[src/rtl/axi_lite_master_arbiter.sv]
// axi_lite_master_arbiter: round-robin sharing of one AXI4-Lite master port between NUM_REQ requesters,
// one transaction at a time, with a watchdog that turns unanswered address phases into DECERR.
module axi_lite_master_arbiter #(
    parameter int NUM_REQ    = 4,
    parameter int DATA_WIDTH = 32,
    parameter int ADDR_WIDTH = 32,
    parameter int TIMEOUT    = 256
) (
    input  logic                             CLK,
    input  logic                             RESETN,
    input  logic [NUM_REQ-1:0]               REQ_VALID,
    input  logic [NUM_REQ-1:0]               REQ_WRITE,
    input  logic [NUM_REQ*ADDR_WIDTH-1:0]    REQ_ADDR,
    input  logic [NUM_REQ*DATA_WIDTH-1:0]    REQ_WDATA,
    input  logic [NUM_REQ*DATA_WIDTH/8-1:0]  REQ_WSTRB,
    output logic [NUM_REQ-1:0]               REQ_READY,
    output logic [NUM_REQ-1:0]               RSP_VALID,
    output logic [DATA_WIDTH-1:0]            RSP_DATA,
    output logic [1:0]                       RSP_RESP,
    output logic [ADDR_WIDTH-1:0]            M_AWADDR,
    output logic                             M_AWVALID,
    input  logic                             M_AWREADY,
    output logic [DATA_WIDTH-1:0]            M_WDATA,
    output logic [DATA_WIDTH/8-1:0]          M_WSTRB,
    output logic                             M_WVALID,
    input  logic                             M_WREADY,
    input  logic [1:0]                       M_BRESP,
    input  logic                             M_BVALID,
    output logic                             M_BREADY,
    output logic [ADDR_WIDTH-1:0]            M_ARADDR,
    output logic                             M_ARVALID,
    input  logic                             M_ARREADY,
    input  logic [DATA_WIDTH-1:0]            M_RDATA,
    input  logic [1:0]                       M_RRESP,
    input  logic                             M_RVALID,
    output logic                             M_RREADY,
    output logic                             BUSY
);
    localparam int SW = DATA_WIDTH / 8;
    localparam int GW = $clog2(NUM_REQ);
    localparam int CW = $clog2(TIMEOUT + 1);

    typedef enum logic [2:0] {IDLE, WR_ADDR, WR_RESP, RD_ADDR, RD_DATA, DONE} state_t;

    state_t            state, state_nx;
    logic [GW-1:0]     last, pick, idx_g;
    logic              found;
    int                idx;
    logic [ADDR_WIDTH-1:0] addr;
    logic [DATA_WIDTH-1:0] wdata;
    logic [SW-1:0]     wstrb;
    logic              aw_done, w_done, aw_hs, w_hs, tmo;
    logic [CW-1:0]     cnt;

    assign M_AWADDR = addr;
    assign M_ARADDR = addr;
    assign M_WDATA  = wdata;
    assign M_WSTRB  = wstrb;
    assign aw_hs    = M_AWVALID && M_AWREADY;
    assign w_hs     = M_WVALID && M_WREADY;
    assign tmo      = cnt >= CW'(TIMEOUT - 1);

    // last doubles as the owner of the transaction in flight
    always_comb begin
        found = 1'b0;
        pick  = last;
        idx   = 0;
        idx_g = '0;
        for (int i = 1; i <= NUM_REQ; i++) begin
            idx   = int'(last) + i;
            idx   = idx >= NUM_REQ ? idx - NUM_REQ : idx;
            idx_g = GW'(idx);
            if (!found && REQ_VALID[idx_g]) begin
                found = 1'b1;
                pick  = idx_g;
            end
        end
    end

    always_comb begin
        REQ_READY = '0;
        RSP_VALID = '0;
        if (state == IDLE && found) REQ_READY[pick] = 1'b1;
        if (state == DONE) RSP_VALID[last] = 1'b1;
        M_AWVALID = state == WR_ADDR && !aw_done;
        M_WVALID  = state == WR_ADDR && !w_done;
        M_BREADY  = state == WR_RESP;
        M_ARVALID = state == RD_ADDR;
        M_RREADY  = state == RD_DATA;
        BUSY      = state != IDLE;
    end

    // a partial handshake in the expiry cycle defers the abort by a cycle
    always_comb begin
        state_nx = state;
        case (state)
            IDLE:    if (found) state_nx = REQ_WRITE[pick] ? WR_ADDR : RD_ADDR;
            WR_ADDR: state_nx = ((aw_done || aw_hs) && (w_done || w_hs)) ? WR_RESP :
                                (tmo && !aw_hs && !w_hs) ? DONE : WR_ADDR;
            WR_RESP: state_nx = M_BVALID ? DONE : WR_RESP;
            RD_ADDR: state_nx = M_ARREADY ? RD_DATA : tmo ? DONE : RD_ADDR;
            RD_DATA: state_nx = M_RVALID ? DONE : RD_DATA;
            default: state_nx = IDLE;
        endcase
    end

    always_ff @(posedge CLK or negedge RESETN) begin
        if (!RESETN) begin
            state    <= IDLE;
            last     <= '0;
            addr     <= '0;
            wdata    <= '0;
            wstrb    <= '0;
            aw_done  <= 1'b0;
            w_done   <= 1'b0;
            cnt      <= '0;
            RSP_DATA <= '0;
            RSP_RESP <= 2'b00;
        end else begin
            state <= state_nx;
            cnt   <= state_nx != state ? '0 : cnt + 1'b1;
            if (aw_hs) aw_done <= 1'b1;
            if (w_hs) w_done <= 1'b1;
            if (state == IDLE && found) begin
                last    <= pick;
                addr    <= REQ_ADDR[pick*ADDR_WIDTH +: ADDR_WIDTH];
                wdata   <= REQ_WDATA[pick*DATA_WIDTH +: DATA_WIDTH];
                wstrb   <= REQ_WSTRB[pick*SW +: SW];
                aw_done <= 1'b0;
                w_done  <= 1'b0;
            end
            if (state == WR_RESP && M_BVALID) RSP_RESP <= M_BRESP;
            if (state == RD_DATA && M_RVALID) begin
                RSP_DATA <= M_RDATA;
                RSP_RESP <= M_RRESP;
            end
            if ((state == WR_ADDR || state == RD_ADDR) && state_nx == DONE) RSP_RESP <= 2'b11;
        end
    end
endmodule
[config.mk]
export PLATFORM = ihp-sg13g2
export DESIGN_NAME = axi_lite_master_arbiter
export DESIGN_NICKNAME = d
export VERILOG_FILES = /design/src/rtl/axi_lite_master_arbiter.sv
export SDC_FILE = /design/constraint.sdc
export NUM_CORES = 1
export LEC_CHECK = 0
export BUFFER_PORTS_ARGS = -buffer_cell sg13g2_buf_2
export CAP_MARGIN = 20
export CORE_UTILIZATION = 40
export CTS_CLUSTER_SIZE = 7
export DETAILED_ROUTE_END_ITERATION = 10
export GPL_TIMING_DRIVEN = 0
export PLACE_DENSITY = 0.71
export SKIP_CTS_REPAIR_TIMING = 1
export SYNTH_ARGS = -nofsm -noshare
export SYNTH_HDL_FRONTEND = slang
export SYNTH_SLANG_ARGS = --single-unit
[constraint.sdc]
create_clock -name CLK -period 2.8 [get_ports CLK]
set_input_delay 0.14 -clock CLK [delete_from_list [all_inputs] [get_ports CLK]]
set_output_delay 0.14 -clock CLK [all_outputs]
set_load 0.005 [all_outputs]
; ---- After elaboration in Yosys (flattened, before gate mapping)
; Cells that the tools add are included.
[op_classes]
muxes = 45
n_eq_ne = 7
n_reduce_logical = 31
n_addsub = 9
n_lt_le_gt_ge = 13
n_shift = 3
[ops]
columns = op, count
row1 = $shiftx 128x8->32, 2
row2 = $mux 2, 12
row3 = $lt 2x3->1 const B, 6
row4 = $mux 3, 6
row5 = $logic_and 1x1->1, 16
row6 = $mux 1, 16
row7 = $shiftx 16x5->4, 1
row8 = $pmux 3 s5, 1
row9 = $bmux 1 s2, 5
row10 = $add 9x1->9 const B, 1
row11 = $eq 3x3->1 const B, 3
row12 = $ge 3x3->1 const B, 3
row13 = $ge 9x8->1 const B, 1
row14 = $mux 9, 1
row15 = $mux 4, 2
row16 = $sub 2x1->2 const B, 4
row17 = $logic_not 1->1, 7
row18 = $add 2x2->3 const B, 2
row19 = $eq 3x2->1 const B, 2
row20 = $reduce_bool 3->1, 2
row21 = $add 2x3->4 const B, 1
row22 = $demux 1 s2, 2
row23 = $ge 2x1->1 const B, 2
row24 = $ge 4x3->1 const B, 1
row25 = other kinds (6), 9
[word_totals]
regBits = 118
wordCells = 118

; ---- Depth between registers and ports, before layout
; Gate-level depths: netlist of run 1.
[logic_depth]
word_depth = 23
mapped_depth = 10
mapped_depth_nobuf = 5

; ---- Worst setup path after synthesis of run 1
; Ideal clock, no wire load.
[synth_timing]
path_type = register to register
start = register state[0]
end = register addr[25], in the netlist M_ARADDR[25]
period_less_slack_ns = 1.145
setup_ns = 0.121
n_path_buf = 5
setup_slack_ns = 1.655
required_ns = 2.679
arrival_ns = 1.024
path_stages_with_launch = 11
cell_sequence = dfrbpq_1 > buf_4 > or3_1 > or2_1 > buf_4 > a21oi_2 > buf_8 > buf_8 > buf_8 > nand3_1 > nand4_1
[synth_between]
elab_chain_cells = 2
[synth_rtl]
columns = item, line
row1 = "start, declared", 45  ; state_t state, state_nx;
row2 = "start signal, assigned", 120  ; state <= state_nx;
row3 = $logic_not 3->1, 124  ; if (state == IDLE && found) begin
row4 = $logic_and 1x1->1, 124
row5 = "end signal, assigned", 126  ; addr <= REQ_ADDR[pick*ADDR_WIDTH +: ADDR_WIDTH];
row6 = "end, declared", 49  ; logic [ADDR_WIDTH-1:0] addr;
; No other way between the ends.
; A chain may end at the register's enable or synchronous reset.

; ---- Worst setup path in the final report of run 1
[layout_timing]
start = register state[1]
end = register addr[12], in the netlist M_ARADDR[12]
; Same word-level chain as after synthesis.

==> out/qor.yml, run 1 <==
outcome:
  status: "finished with violations"
  violations: "hold timing, fanout limit"
floorplan:
  core-area_um2: 35000
  die-area_um2: 50500
  rows: 49
  start_util_pct: 41.1
  die_x_um: 225
  io-pin-count: 471
  tap_cells: 0
  die_h_um: 225
timing:
  fmax_mhz: 400
  max-slew-margin-rel_pct: 85.9
  final.setup.tns_ns: 0
  finalHoldViolations: 5
  drv_fanout: 1
  period_minus_slack_ns: 2.50
  tightestPinTransition_ns: 0.354
  period_share_pct: 89.4
  slew_viol_final: 0
  fin_worst_skew_ns: 0.00708
  hold_ws_ns: -0.00414
  setup_viol: 0
  rsz0062_at_grt: "no"
  finalWorstSetupSlack_ns: 0.298
global_routing:
  grt-ovfl-total: 0
  track_usage_pct: 14.0
  grt_pass1_wl_mm: 78.6
  antenna_found_initial: 0
  grt_max_degree: 17
  grt_pass1_vias: 10067
cts:
  cts_buffer_depth: 3
  root_buffer: "buf_8"
  clk_pin_slew_ns: 0.03
  cts_max_level: 5
  cts.sinks: 118
  clk-insertion-delay-late_ns: 0.37
  cts_tree: "done"
  numCtsBuffers: 49
power:
  leakage_nw: 971
  seq_power_share_pct: 32.4
  ir_drop_mv: 16.0
  combPwrFrac_pct: 46.7
  netSwitchingPower_w: 0.00376
  total_power_w: 0.0115
  p_clk_share_pct: 20.9
  sw_frac_of_total_pct: 32.6
  internal_power_w: 0.00777
  powerDensity_nw_per_um2: 506
synthesis:
  synth_warnings: 1
  seq_area_frac_synth_pct: 40.2
  syn_inst: 903
  syn_avg_cell_area_um2: 15.9
  ys_ff_latch: 118
  syn_area_um2: 14400
  ys_types: 30
  synth_nets: 1226
drt:
  via_per_inst: 6.32
  detail-route-antenna-nets: 0
  vias: 10454
  wl_per_cell_um: 34.9
  route.detailed.drc: 0
  first_pass_iters: 4
  drtIter0Drc: 860
  totalWireLength_mm: 57.8
setup_path:
  crit_path_end_kind: "flop"
  worstSetupPathType: "flop to flop"
  cp-start-kind: "flop"
  critPathMaxFanout: 8
  ff2ff_setup_slack_ns: 0.30
  worstPathRequired_ns: 3.04
  worstPathArrival_ns: 2.75
finish:
  num-fill-cells: 1735
  fin_nets: 1969
  area_delta_synth_final_pct: 58.3
  multiInputGateArea_um2: 7050
  antenna_cells: 0
  layout_common_cells: "buf_2, nand4_1, buf_1, nand3_1, dfrbpq_1"
  final-seq-area_um2: 5780
  final_common_cell: "buf_2"
  drive_above_1_share_pct: 37.2
place:
  gp_congestion: 0.622
  portBuffers: 470
  place_ws_ns: 0.407
  dp_hpwl_mm: 46.2
run:
  drv_cap: 0
min_path:
  hold_class: "primary input to flop"
-- path summary, 6_finish.rpt --
kind / start / endpoint / depth (start not counted)
max: state[1] / M_ARADDR[12] / 14
min: REQ_WDATA[2] / M_WDATA[2] / 3
max reg2reg: state[1] / M_ARADDR[12] / 14
min reg2reg: RSP_RESP[1] / RSP_RESP[1] / 2
max in group asynchronous: RESETN / M_ARADDR[0] / 4
min in group asynchronous: RESETN / M_ARADDR[19] / 2
-- critical path: stages, from the launching register on --
cell and delay, ns:
dfrbpq_1 0.17, buf_2 0.10, or3_1 0.17, or2_1 0.13, buf_4 0.09, buf_1 0.23
a21oi_2 0.12, buf_8 0.10, buf_1 0.24, buf_8 0.16, buf_1 0.23, buf_8 0.15
nand3_1 0.08, nand4_1 0.05, dlygate4sd3_1 0.36
-- metrics by stage --
step           std cells  utilization (%)  cell area [um^2]  hold WS, ns
2_1_floorplan        903                -             14400        0.237
3_3_place_gp        1373             53.3             18700        0.279
3_5_place_dp        1490             55.7             19500        0.302
4_1_cts             1549             60.1             21100      -0.0681
5_1_grt             1654             65.0             22800    -0.000804
6_report            1654             65.0             22800     -0.00414
-- synth_stat cells (all sizes together) --
cell    number  area, um^2
dfrbpq     118        5780
nand4      206        2240
a22oi        2        21.7
a221oi       6        87.1
nor2b        5        45.4
mux2       103        1870
a21oi        7        68.9
nand3b       2        25.4
nor2        19         142
and3         1        12.7
or2          5        45.4
xnor2        7         102
a21o         8         102
inv         11        59.9
nand2b       8        72.6
buf        141        1500
o21ai        8        72.6
nand3      143        1300
or3          2        25.4
and4         3        43.5
and2        12         109
xor2         1        14.5
nor3         4        36.3
nor4         2        43.5
nand2       79         573
-- state kept, by name (all words and copies together) (netlist names) --
| register | count |
|---|---|
| M_ARADDR | 32 |
| M_WDATA | 32 |
| RSP_DATA | 32 |
| cnt | 9 |
| M_WSTRB | 4 |
| state | 3 |
| RSP_RESP | 2 |
| last | 2 |
| aw_done | 1 |
| w_done | 1 |
-- layout make-up --
cell class,count,area share (%)
Buffer,141,6.59
Clock buffer,49,6.60
Clock inverter,10,0.239
Inverter,11,0.263
Multi-Input combinational cell,633,31.0
Sequential cell,118,25.4
Timing Repair Buffer,692,30.0
-- power by group through the flow --
stage	registers (W)	logic [W]	clock network (W)
final	0.00373	0.00538	0.00241
after global routing	0.00378	0.00576	0.00251
after CTS	0.00371	0.00492	0.00242
after detailed placement	0.00372	0.00492	0
after global placement	0.00371	0.00449	0
after floorplan	0.00365	0.00280	0
-- layer usage --
metal	track usage, %	up-vias	wire, um
Metal5	0	-	7
Metal4	0.217	6	3480
Metal3	23.1	527	26200
Metal2	33.7	4986	28100
Metal1	-	4935	-
-- kinds of logic after synthesis --
group,synth area share (%)
compound gates,2.45
xor+xnor,0.807
flops,40.2
simple gates,32.8
mux,13.0
buf+inv,10.8
Power figures use the tool's default switching activity.
==> run 2, diff against run 1 <==
- PLACE_DENSITY: 0.71 -> 0.74
- clock period: 2.8 -> 2.17 ns (I/O delays scaled with it)
==> run 2 against run 1 <==
  * The run still ends with hold timing, fanout limit unresolved
  * Non-clock buffer count grew 50
  * Worst setup slack lost 0.13 ns
  * Global-route usage grew 0.46 points
  * Final area grew 3.7%
  * Sequential power grew 29%
  * Routed wire length grew 11%
  * Sequential share of layout area shrank 0.90 points
  * Final cell count grew 3.0%
  * Highest routed layer unchanged
==> out/qor.yml, run 2 (same netlist as run 1, synthesis figures left out) <==
outcome:
  status: "finished with violations"
  violations: "hold timing, fanout limit"
timing:
  tightestPinTransition_ns: 0.282
  max-slew-margin-rel_pct: 88.8
  hold_ws_ns: -0.0364
  period_minus_slack_ns: 2.01
  finalHoldViolations: 13
  period_share_pct: 92.5
  finalWorstSetupSlack_ns: 0.163
  rsz0062_at_grt: "no"
  fmax_mhz: 498
  setup_viol: 0
  drv_fanout: 1
  slew_viol_final: 0
  fin_worst_skew_ns: 0.0110
global_routing:
  grt_use_metal3_pct: 23.6
  grt_pass1_wl_mm: 81.0
  antenna_found_initial: 0
  track_usage_pct: 14.4
  grt_pass1_vias: 9890
  grt.busiest_layer: "Metal2"
  grt_use_metal4_pct: 0.347
  grtUsagemetal2_pct: 35.0
  grt_max_degree: 17
  grt-ovfl-total: 0
floorplan:
  rows: 49
  start_util_pct: 41.1
  core-area_um2: 35000
  die-area_um2: 50500
  tap_cells: 0
  die_h_um: 225
  die_x_um: 225
  io-pin-count: 471
drt:
  route.detailed.drc: 0
  drtIter0Drc: 1006
  via_per_inst: 6.64
  totalWireLength_mm: 64.2
  vias: 11308
  detail-route-antenna-nets: 0
  first_pass_iters: 4
  wl_per_cell_um: 37.7
cts:
  numCtsBuffers: 49
  cts_buffer_depth: 3
  clk_pin_slew_ns: 0.03
  clk-insertion-delay-late_ns: 0.37
  cts_tree: "done"
  cts.sinks: 118
  cts_max_level: 5
  root_buffer: "buf_8"
power:
  powerDensity_nw_per_um2: 628
  ir_drop_mv: 20.6
  total_power_w: 0.0148
  leakage_nw: 943
setup_path:
  worstSetupPathType: "flop to flop"
  worstPathRequired_ns: 2.41
  worstPathArrival_ns: 2.25
  critPathMaxFanout: 8
  cp-start-kind: "flop"
  crit_path_end_kind: "flop"
finish:
  drive_above_1_share_pct: 36.7
  area_delta_synth_final_pct: 64.1
  antenna_cells: 0
  fin_nets: 2019
  num-fill-cells: 1641
  final_common_cell: "buf_2"
  layout_common_cells: "buf_2, nand4_1, buf_1, dlygate4sd3_1, nand3_1"
place:
  place_ws_ns: -0.332
  dp_hpwl_mm: 46.7
  gp_congestion: 0.672
  portBuffers: 470
min_path:
  hold_class: "primary input to flop"
run:
  drv_cap: 0
==> run 2: cell count changes in the layout (fill, tap and decap cells not counted), sizes merged <==
cell and delta:
buf +1, dlygate4sd3 +49
==> run 2: worst paths after layout <==
path                        startpoint           end  slack (ns)  cells after the start
max in group asynchronous       RESETN        cnt[7]        1.15                      5
setup reg to reg              state[0]  M_ARADDR[14]        0.16                     14
setup / recovery              state[0]  M_ARADDR[14]        0.16                     14
hold reg to reg            RSP_RESP[1]   RSP_RESP[1]        0.31                      2
min in group asynchronous       RESETN   M_ARADDR[9]        0.16                      2
hold / removal             REQ_ADDR[2]   M_ARADDR[2]       -0.04                      3
==> run 2: critical path, cell delays in order (launching register included) <==
cell	delay, ns
dfrbpq_1	0.17
buf_4	0.08
or3_1	0.22
or2_1	0.13
buf_4	0.09
buf_2	0.16
a21oi_2	0.10
buf_8	0.10
buf_4	0.14
buf_8	0.10
buf_4	0.14
buf_8	0.10
buf_2	0.13
nand3_1	0.13
nand4_1	0.08
==> run 2: per-stage QoR <==
| step | hold slack (ns) | TNS (ns) | area, um^2 | cells | util, % |
|---|---|---|---|---|---|
| 6_report | -0.0364 | 0 | 23600 | 1704 | 67.4 |
| 5_1_grt | -0.0277 | 0 | 23600 | 1704 | 67.4 |
| 4_1_cts | -0.0882 | -6.02 | 21100 | 1550 | 60.2 |
| 3_5_place_dp | 0.294 | -5.30 | 19500 | 1491 | 55.7 |
| 3_3_place_gp | 0.278 | 0 | 18700 | 1373 | 53.3 |
| 2_1_floorplan | 0.206 | 0 | 14400 | 903 | - |
==> run 2: final cells by class <==
cell class / instances / area (um^2) / area share, %
timing repair buffer: 742 / 7660 / 32.4
multi-input combinational: 633 / 7050 / 29.9
sequential: 118 / 5780 / 24.5
clock buffer: 49 / 1500 / 6.37
buffer: 141 / 1500 / 6.35
inverter: 11 / 59.9 / 0.254
clock inverter: 10 / 54.4 / 0.231
==> run 2: routing by layer <==
layer | routed length (um) | part of all wire (%)
Metal5 | 82 | 0.13
Metal4 | 5370 | 8.4
Metal3 | 27900 | 43
Metal2 | 30900 | 48
==> run 2: power by group <==
group	internal [W]	total, W	switching [W]
clock	0.00220	0.00316	0.000964
combinational	0.00322	0.00686	0.00365
sequential	0.00439	0.00482	0.000427
==> run 3, diff against run 2 <==
- CTS_BUF_LIST: unset -> sg13g2_buf_8
==> run 3 against run 2 <==
  * Non-clock buffer count fell by 110
  * Routed wire length shrank 7.8%
  * First-iteration DRC count shrank 21%
  * Final cell count down 6.5%
  * Die area unchanged
  * The run ends with fanout limit unresolved
  * Clock skew rose by 0.0015 ns
  * Core utilization fell by 6.1 points
  * Critical endpoint unchanged
  * Combinational power decreased by 3.6%
  * Critical path type unchanged
==> out/qor.yml, run 3 (same netlist as run 1, synthesis figures left out) <==
setup_path:
  worstSetupPathType: "flop to flop"
  r2r_end: "M_ARADDR[14]"
  worstPathCellList: "buf_4, or3_1, or2_1, buf_4, buf_2, a21oi_2, buf_8, buf_4, buf_8, buf_2, buf_8, buf_2, nand3_1, nand4_1"
  ff2ff_setup_slack_ns: 0.11
  crit_family: "buffers and inverters"
  crit_path_max_incr_delay_ns: 0.21
  worstReg2RegStart: "state[0]"
  worst-path-buf-inv: 9
  crit_path_end_kind: "flop"
  reg2reg_depth: 14
  critPathMaxFanout: 8
  worstPathRequired_ns: 2.35
  slowest_stage: "or3_1"
  cp-startpoint: "state[0]"
  cp-start-kind: "flop"
  worstPathArrival_ns: 2.24
timing:
  rsz0062_at_grt: "no"
  period_share_pct: 94.9
  period_minus_slack_ns: 2.06
  slew_viol_final: 0
  tightestPinTransition_ns: 0.291
  setup_viol: 0
  finalHoldViolations: 0
  hold_ws_ns: 0.0169
  fmax_mhz: 485
  fin_worst_skew_ns: 0.0125
  drv_fanout: 1
  max-slew-margin-rel_pct: 88.4
power:
  leakage_nw: 1010
  powerDensity_nw_per_um2: 650
  ir_drop_mv: 13.0
  total_power_w: 0.0140
floorplan:
  io-pin-count: 471
  die_h_um: 225
  start_util_pct: 41.1
  die-area_um2: 50500
  tap_cells: 0
  die_x_um: 225
  core-area_um2: 35000
  rows: 49
min_path:
  hold_path_end: "aw_done"
  hold_class: "primary input to flop"
  hold_start: "M_AWREADY"
  worstHoldPathCells: 3
global_routing:
  track_usage_pct: 14.2
  grt_pass1_wl_mm: 79.8
  grt-ovfl-total: 0
  antenna_found_initial: 0
  grt_pass1_vias: 9878
  grt_max_degree: 17
drt:
  route.detailed.drc: 0
  first_pass_iters: 4
  wl_metal3_mm: 26.9
  detail-route-antenna-nets: 0
  top_layer: "Metal5"
  drtIter0Drc: 793
  wl_metal2_mm: 28.3
  via_per_inst: 6.46
  wl_per_cell_um: 37.1
  vias: 10300
  totalWireLength_mm: 59.2
  metal4_length_mm: 3.83
place:
  dp_hpwl_mm: 46.7
  postPlaceCellArea_um2: 19500
  portBuffers: 470
  gp_congestion: 0.672
  dp_cells: 1491
finish:
  fin_area_um2: 21500
  layout_common_cells: "buf_2, nand4_1, buf_1, nand3_1, dfrbpq_1"
  area_delta_synth_final_pct: 49.1
  stdcell_count: 1594
  final_common_cell: "buf_2"
  drive_above_1_share_pct: 39.1
  antenna_cells: 0
  final-seq-area_um2: 5780
  fin_nets: 1909
  num-fill-cells: 1876
  multiInputGateArea_um2: 7050
outcome:
  violations: "fanout limit"
  status: "finished with violations"
cts:
  cts_max_level: 5
  cts.sinks: 118
  cts_buffer_depth: 3
  clk_pin_slew_ns: 0.02
  clk-insertion-delay-late_ns: 0.31
  cts_tree: "done"
  root_buffer: "buf_8"
  numCtsBuffers: 49
run:
  drv_cap: 0
[run 3: worst max path at each step]
stage	end	slack, ns	cells after the start
5_1_grt	M_ARADDR[29]	0.02	14
6_report	M_ARADDR[14]	0.11	14
3_5_place_dp	M_WSTRB[2]	-0.33	14
3_3_place_gp	RSP_DATA[22]	0.26	1
2_1_floorplan	M_ARADDR[25]	1.02	10
4_1_cts	M_ARADDR[26]	-0.35	14
[run 3: layer usage]
metal   vias to the layer above  GRT usage [%]
Metal5                        -         0.0683
Metal3                      544           23.6
Metal4                        2          0.399
Metal1                     4812              -
Metal2                     4942           34.0
[run 3: worst reg2reg max path, stage by stage (launching register included)]
cell	delay, ns
dfrbpq_1	0.17
buf_4	0.08
or3_1	0.21
or2_1	0.13
buf_4	0.09
buf_2	0.16
a21oi_2	0.10
buf_8	0.10
buf_4	0.14
buf_8	0.10
buf_2	0.18
buf_8	0.13
buf_2	0.13
nand3_1	0.14
nand4_1	0.08
[run 3: where the power goes]
| group | switching [W] | internal, W |
|---|---|---|
| Combinational | 0.00351 | 0.00310 |
| Clock | 0.000880 | 0.00166 |
| Sequential | 0.000410 | 0.00439 |
[run 3: through the flow]
stage	setup slack (ns)	TNS, ns	utilization [%]
CTS	-0.346	-5.70	59.2
detailed placement	-0.332	-5.30	55.7
finish	0.110	0	61.3
global route	0.0164	0	61.3
floorplan	1.02	0	-
global placement	0.261	0	53.3
[run 3: area by class of cell]
type                       instances  share of cell area [%]
multi-input combinational        633                    32.9
timing repair buffer             632                    27.3
sequential                       118                    26.9
buffer                           141                    6.99
clock buffer                      49                    5.39
inverter                          11                   0.279
clock inverter                    10                   0.254
